File: config.mk
export PLATFORM = asap7
export DESIGN_NAME = piso_tx
export DESIGN_NICKNAME = d
export VERILOG_FILES = /design/src/rtl/piso_tx.sv
export SDC_FILE = /design/constraint.sdc
export NUM_CORES = 1
export LEC_CHECK = 0
export CORE_MARGIN = 0.5
export CORE_UTILIZATION = 45
export CORNER = TC
export CTS_CLUSTER_DIAMETER = 15
export DETAILED_ROUTE_END_ITERATION = 8
export DONT_BUFFER_PORTS = 1
export SYNTH_ARGS = -nofsm -noshare
export SYNTH_HDL_FRONTEND = slang
export SYNTH_SLANG_ARGS = --single-unit
File: constraint.sdc
# times in ps, capacitances in fF
create_clock -name CLK -period 321 [get_ports CLK]
set_clock_uncertainty 20 [all_clocks]
set_input_delay 64.2 -clock CLK [delete_from_list [all_inputs] [get_ports CLK]]
set_output_delay 64.2 -clock CLK [all_outputs]
set_load 1 [all_outputs]
File: src/rtl/piso_tx.sv
`timescale 1ns/1ps
`default_nettype none
// piso_tx: framed serial transmitter (start, WIDTH data bits LSB first, stop), DIV clocks per bit.
// Optional even-parity bit between data and stop when PISO_TX_PARITY_EN is defined.
module piso_tx #(
  parameter int WIDTH = 8,
  parameter int DIV   = 4
) (
  input  logic             CLK,
  input  logic             NRST,
  input  logic [WIDTH-1:0] D,
  input  logic             LOAD,
  output logic             Q,
  output logic             BUSY,
  output logic             DONE
);

  localparam int CW = 8;
  localparam int BW = (WIDTH > 1) ? $clog2(WIDTH) : 1;

  typedef enum logic [2:0] {
    IDLE   = 3'd0,
    START  = 3'd1,
    DATA   = 3'd2,
`ifdef PISO_TX_PARITY_EN
    PARITY = 3'd3,
`endif
    STOP   = 3'd4
  } state_t;

  state_t           state, state_n;
  logic [CW-1:0]    cnt, cnt_n, cnt_inc;
  logic [BW-1:0]    bit_idx, bit_n;
  logic [WIDTH-1:0] shreg, shreg_n;
  logic             cnt_last, bit_last;
  logic             q_n, busy_n, done_n;
`ifdef PISO_TX_PARITY_EN
  logic             parity, parity_n;
`endif

  assign cnt_inc  = cnt + CW'(1);
  assign cnt_last = (cnt == CW'(DIV - 1));
  assign bit_last = (bit_idx == BW'(WIDTH - 1));

  always_comb begin
    state_n  = state;
    cnt_n    = cnt;
    bit_n    = bit_idx;
    shreg_n  = shreg;
    done_n   = 1'b0;
`ifdef PISO_TX_PARITY_EN
    parity_n = parity;
`endif
    case (state)
      IDLE: begin
        if (LOAD) begin
          state_n  = START;
          cnt_n    = '0;
          bit_n    = '0;
          shreg_n  = D;
`ifdef PISO_TX_PARITY_EN
          parity_n = ^D;
`endif
        end
      end
      START: begin
        if (cnt_last) begin
          cnt_n   = '0;
          state_n = DATA;
        end else begin
          cnt_n = cnt_inc;
        end
      end
      DATA: begin
        if (cnt_last) begin
          cnt_n   = '0;
          shreg_n = shreg >> 1;
          if (bit_last) begin
            bit_n = '0;
`ifdef PISO_TX_PARITY_EN
            state_n = PARITY;
`else
            state_n = STOP;
`endif
          end else begin
            bit_n = bit_idx + BW'(1);
          end
        end else begin
          cnt_n = cnt_inc;
        end
      end
`ifdef PISO_TX_PARITY_EN
      PARITY: begin
        if (cnt_last) begin
          cnt_n   = '0;
          state_n = STOP;
        end else begin
          cnt_n = cnt_inc;
        end
      end
`endif
      STOP: begin
        if (cnt_last) begin
          cnt_n   = '0;
          state_n = IDLE;
          done_n  = 1'b1;
        end else begin
          cnt_n = cnt_inc;
        end
      end
      default: state_n = IDLE;
    endcase

    // Outputs are decoded from the next state so the registered line lines up with the state.
    q_n    = 1'b1;
    busy_n = 1'b1;
    case (state_n)
      IDLE:    busy_n = 1'b0;
      START:   q_n    = 1'b0;
      DATA:    q_n    = shreg_n[0];
`ifdef PISO_TX_PARITY_EN
      PARITY:  q_n    = parity_n;
`endif
      default: q_n    = 1'b1;
    endcase
  end

  always_ff @(posedge CLK or negedge NRST) begin
    if (!NRST) begin
      state   <= IDLE;
      cnt     <= '0;
      bit_idx <= '0;
      shreg   <= '0;
      Q       <= 1'b1;
      BUSY    <= 1'b0;
      DONE    <= 1'b0;
`ifdef PISO_TX_PARITY_EN
      parity  <= 1'b0;
`endif
    end else begin
      state   <= state_n;
      cnt     <= cnt_n;
      bit_idx <= bit_n;
      shreg   <= shreg_n;
      Q       <= q_n;
      BUSY    <= busy_n;
      DONE    <= done_n;
`ifdef PISO_TX_PARITY_EN
      parity  <= parity_n;
`endif
    end
  end

endmodule
`default_nettype wire

==> flow_summary.json, run 1 <==
{
  "syn-mean-instance-area_sq_um": 0.1517,
  "yosys_register_bits": 25,
  "globalRouteTotalUtil_pct": 7.788,
  "grt.overflow.total": 0,
  "grt_util_m3_pct": 15.37,
  "report.final.slew_viol_count": 0,
  "post-synth-top-area-fraction_pct": 46.97,
  "synth.area.top_cells": "DFFASRHQNx1 47%, AO21x1 6.5%, AO32x1 4.6%",
  "dieHeight_um": 7.696,
  "detailedPlacementHpwl_um": 258.9,
  "synthDominantAreaCellType": "DFFASRHQNx1",
  "p_leak_uw": 0.01802,
  "worst_slew_pin_slew_ps": 111.3,
  "cts_htree_levels": 1,
  "core_area_sq_um": 43.04,
  "area_growth_syn_to_layout_pct": 15.53,
  "crit_arrival_ps": 336,
  "timing.critical_path.from_type": "register",
  "synth_ff_type": "DFFASRHQNx1",
  "finalHoldViolCount": 0,
  "numCtsBuffers": 3,
  "p_per_area_nw_per_um2": 4337,
  "drt_wl_total_um": 339,
  "netlist-cell-type-count": 31,
  "die-area_sq_um": 59.23,
  "timing.max_slew.rel_slack_pct": 65.22,
  "cts_resized": 0,
  "globalRoutem4Util_pct": 1.869,
  "critical_path_class": "reg -> reg",
  "floorplan.io_pins": 14,
  "grt_setup_unrepaired": "false",
  "finish.net_count": 178,
  "floorplan.initialDensity_pct": 46.88,
  "first_iter_violations": 21,
  "gp_congestion": 0.4847,
  "cell_count_after_synthesis": 133,
  "tritoncts": "done",
  "outcome": "finished clean",
  "max_cap_viol_count": 0,
  "ant_nets": 0,
  "synth.cells.most_frequent": "25 x DFFASRHQNx1, 21 x INVx1, 15 x AO21x1",
  "global_routing_m2_resource_utilization_pct": 18.29,
  "timing.final.crit_period_ps": 304.8,
  "setup_viol": 0,
  "clkSinkCount": 25,
  "total_negative_setup_slacks_ps": 0,
  "synth_sequential_area_ratio_pct": 46.97,
  "worst_ir_drop_vdd_uv": 1525,
  "proportion_of_layout_cells_with_a_drive_suffix_above_1_pct": 22.89,
  "fp.dieW_um": 7.696,
  "grt_pass1_wl_um": 568,
  "rows": 24,
  "hold_wc_path_type": "in -> async",
  "drc": 0,
  "worst-path-max-fanout": 14,
  "synth.cell_area_sq_um": 20.18,
  "post_drt_via_cell_ratio": 6.150,
  "min_period_over_period_pct": 94.94,
  "critPathRequiredTime_ps": 352,
  "clock_latency_ps": 51,
  "buffers_added_on_ports": 0,
  "yosys.cell_count.top_type": "DFFASRHQNx1",
  "num_vias": 1316,
  "wl_per_cell_um": 1.584,
  "path_clk_slew_ps": 46,
  "drt_pre_antenna_iters": 2,
  "gr-max-usage-layer": "M2",
  "worst_hold_slack_ps": 1.939,
  "critPathCaptureType": "register",
  "fmaxAchievable_ghz": 3.281,
  "num_antenna_cells": 0,
  "placement.cell_area_sq_um": 22.79,
  "cts-root-buf": "BUFx2",
  "first_global_vias": 1275,
  "grt_start_max_net_pins": 26,
  "max-clock-path-buffers": 2,
  "summed_area_of_non_filler_cells_in_the_final_layout_sq_um": 23.31,
  "synthArstFlopShare_pct": 100.0,
  "synth-warning-count": 1
}
[stage by stage]
step	utilization (%)	power, uW	std cells	setup WS, ps
2_1_floorplan	-	61.06	157	41.41
3_5_place_dp	52.95	60.46	207	21.30
4_1_cts	54.17	102.5	214	17.39
5_1_grt	54.17	105.0	214	10.26
3_3_place_gp	52.95	60.46	207	26.69
6_report	54.17	101.1	214	16.23
[flip-flops by register name (all words and copies together), names as in the netlist]
register / count
BUSY: 1
DONE: 1
Q: 1
bit_idx: 3
cnt: 8
shreg: 8
state: 3
[power by group]
group	leakage, uW	internal, uW	total [uW]	switching [uW]
Clock	0.000307	11.3	40.5	29.2
Combinational	0.0138	0.490	4.49	3.99
Sequential	0.00393	56.1	56.1	0
Total	0.0180	67.9	101	33.2
[timing repair]
action / in CTS / in global routing
endpoints found under the hold margin: 26 / 0
setup buffers: 0 / 0
hold buffers: 3 / 0
[layout by cell type (no fill, tap or decap), drive strengths merged, types with 4 or more instances in the layout]
master	n
NAND2	4
NOR2	5
AND2	8
AND5	4
AO21	15
DFFASRHQN	25
BUF	12
OAI21	5
OA21	5
TIEHI	25
OA31	4
INV	22
AO32	8
[cells by family after synthesis]
logic type      count (synthesis)  share of synthesized area [%]
simple gates                   38                          20.74
flops                          25                          46.97
other cells                     1                         0.2168
compound gates                 43                          24.93
xor+xnor                        1                         0.7948
buf+inv                        25                          6.358
[metal layers]
metal	wire length (um)	share of wire, %
M3	173	51
M6	0	0
M5	7	2.1
M2	131	39
M7	0	0
M4	27	8.0
[path summary, 6_finish.rpt]
path	to	slack (ps)	cells after the start	startpoint
max reg2reg	shreg[7]	16	4	cnt[3]
max	shreg[7]	16	4	cnt[3]
max in group asynchronous	Q	224	1	NRST
min reg2reg	shreg[7]	46	2	shreg[7]
min	bit_idx[1]	2	1	NRST
min in group CLK	bit_idx[1]	6	2	LOAD
[final cells by class]
type / instances / area [sq um]
Multi-Input combinational cell: 82 / 9.375
Fill cell: 225 / 19.73
Timing Repair Buffer: 9 / 0.7436
Clock inverter: 1 / 0.08748
Tap cell: 48 / 1.400
Tie cell: 25 / 1.094
Clock buffer: 3 / 0.2187
Inverter: 21 / 0.9185
Sequential cell: 25 / 9.477
[worst max-delay path, cell delays in order, from the launching register on]
cell         delay (ps)
DFFASRHQNx1          84
AND5x2               47
AND5x2               62
NOR2x1               45
AO32x1               43
(Power assumes the default switching activity.)
==> inputs of run 2 (changes only) <==
- CORE_MARGIN: 0.5 -> 3
- REMOVE_ABC_BUFFERS: default -> 1
- SKIP_LAST_GASP: default -> 1
==> flow_summary.json, run 2 (synthesis gave the netlist of run 1 again) <==
{
  "hold_wc_path_type": "in -> async",
  "layout_setup_ws_ps": 15.24,
  "grt_start_max_net_pins": 26,
  "critPathCaptureType": "register",
  "p_leak_uw": 0.01819,
  "floorplan.initialDensity_pct": 48.92,
  "worst_ir_drop_vdd_uv": 2114,
  "grt_util_m3_pct": 5.564,
  "gr-max-usage-layer": "M2",
  "timing.final.crit_period_ps": 305.8,
  "report.final.slew_viol_count": 0,
  "fmaxAchievable_ghz": 3.271,
  "floorplan.io_pins": 14,
  "drt_pre_antenna_iters": 2,
  "numCtsBuffers": 3,
  "timing.critical_path.from_type": "register",
  "globalRouteTotalUtil_pct": 2.921,
  "timing.max_slew.rel_slack_pct": 65.22,
  "first_global_vias": 1294,
  "crit_chain": "AND5x2 > AND5x2 > NOR2x2 > AO32x1 > BUFx2",
  "cp_slowest_stage_delay_ps": 78,
  "final_core_util_pct": 56.52,
  "num_vias": 1363,
  "dieHeight_um": 12.70,
  "fp.dieW_um": 12.70,
  "finish.net_count": 178,
  "cts_htree_levels": 1,
  "worst_path_most_repeated_cell": "AND5x2",
  "ant_nets": 0,
  "p_per_area_nw_per_um2": 4341,
  "gp_congestion": 0.4888,
  "grt_pass1_wl_um": 636,
  "tritoncts": "done",
  "post_drt_via_cell_ratio": 6.429,
  "globalRoutem4Util_pct": 0.6794,
  "core_area_sq_um": 41.25,
  "post_cts.repair.setup_buffers": 0,
  "worst_slew_pin_slew_ps": 111.3,
  "finalHoldViolCount": 0,
  "outcome": "finished clean",
  "layout_top_registers": "cnt (8), shreg (8)",
  "clock_latency_ps": 51,
  "drt_wl_total_um": 387,
  "clkSinkCount": 25,
  "crit_arrival_ps": 338,
  "worst-path-max-fanout": 14,
  "global_routing_m2_resource_utilization_pct": 6.396,
  "max-clock-path-buffers": 2,
  "rows": 23,
  "detailedPlacementHpwl_um": 298,
  "reg2reg_depth": 5,
  "place_worst_setup_slack_ps": 26.67,
  "max_cap_viol_count": 0,
  "die-area_sq_um": 161.2,
  "min_period_over_period_pct": 95.25,
  "worst_hold_slack_ps": 0.3297,
  "wl_per_cell_um": 1.825,
  "total_negative_setup_slacks_ps": 0,
  "num_antenna_cells": 0,
  "path_clk_slew_ps": 46,
  "grt.overflow.total": 0,
  "setup_viol": 0,
  "grt_setup_unrepaired": "false",
  "proportion_of_layout_cells_with_a_drive_suffix_above_1_pct": 23.49,
  "num-fill-cells": 221,
  "first_iter_violations": 11,
  "critical_path_class": "reg -> reg",
  "cts-root-buf": "BUFx2",
  "commonest_cells_after_routing_fill_and_taps_aside": "25 x DFFASRHQNx1, 25 x TIEHIx1, 21 x INVx1",
  "drc": 0,
  "critPathRequiredTime_ps": 354,
  "area_growth_syn_to_layout_pct": 15.53,
  "buffers_added_on_ports": 0,
  "crit_path_max_delay_cell_type": "DFFASRHQNx1"
}
## run 2: cell types whose count changed in the layout (fill, tap and decap cells not counted)
cell	delta
NOR2x1	-1
NOR2x2	+1
## run 2: timing repair
action	4_1_cts	5_1_grt
gates resized for setup	0	1
endpoints found under the hold margin	26	0
hold buffers	3	0
setup endpoints to repair	0	1
## run 2: worst paths after layout
path                           from  endpoint  slack (ps)
min                            NRST  state[1]         0.3
min reg2reg                shreg[3]  shreg[3]          47
min in group CLK               D[3]  shreg[3]           8
max in group asynchronous      NRST         Q         225
max reg2reg                  cnt[6]  shreg[7]          15
max                          cnt[6]  shreg[7]          15
## run 2: cell type report
cell class / count / area (sq um) / share of cell area [%]
clock buffers: 3 / 0.2187 / 0.9381
clock inverters: 1 / 0.08748 / 0.3752
inverters: 21 / 0.9185 / 3.940
multi-input cells: 82 / 9.433 / 40.46
flip-flops and latches: 25 / 9.477 / 40.65
well taps: 46 / 1.341 / 5.754
tie cells: 25 / 1.094 / 4.690
repair buffers: 9 / 0.7436 / 3.189
## run 2: critical path, delay by kind of cell (launching register included)
kind | cells | cell delay (ps)
and+or+nand+nor | 3 | 149
DFF | 1 | 78
AOI/OAI and AO/OA | 1 | 38
buffers and inverters | 1 | 20
## run 2: stage by stage
step / instances / total power [uW] / instance area (sq um)
after floorplan: 153 / 60.46 / 20.86
after global placement: 205 / 60.45 / 22.73
after detailed placement: 205 / 60.45 / 22.73
after CTS: 212 / 101.5 / 23.26
after global routing: 212 / 104.3 / 23.31
final: 212 / 101.2 / 23.31
## run 2: where the power goes
part	internal (uW)	leakage, uW	total (uW)	switching, uW
logic	0.332	0.0140	4.24	3.89
clock network	11.3	0.000307	40.8	29.5
registers	56.1	0.00393	56.1	0
total	67.8	0.0182	101	33.4
## run 2: layer usage
| layer | vias up | share of wire (%) | wire length (um) |
|---|---|---|---|
| M7 | - | 0 | 0 |
| M6 | 0 | 0 | 0 |
| M1 | 518 | - | - |
| M4 | 29 | 5.4 | 21 |
| M3 | 47 | 48 | 187 |
| M5 | 2 | 8.0 | 31 |
| M2 | 767 | 38 | 146 |
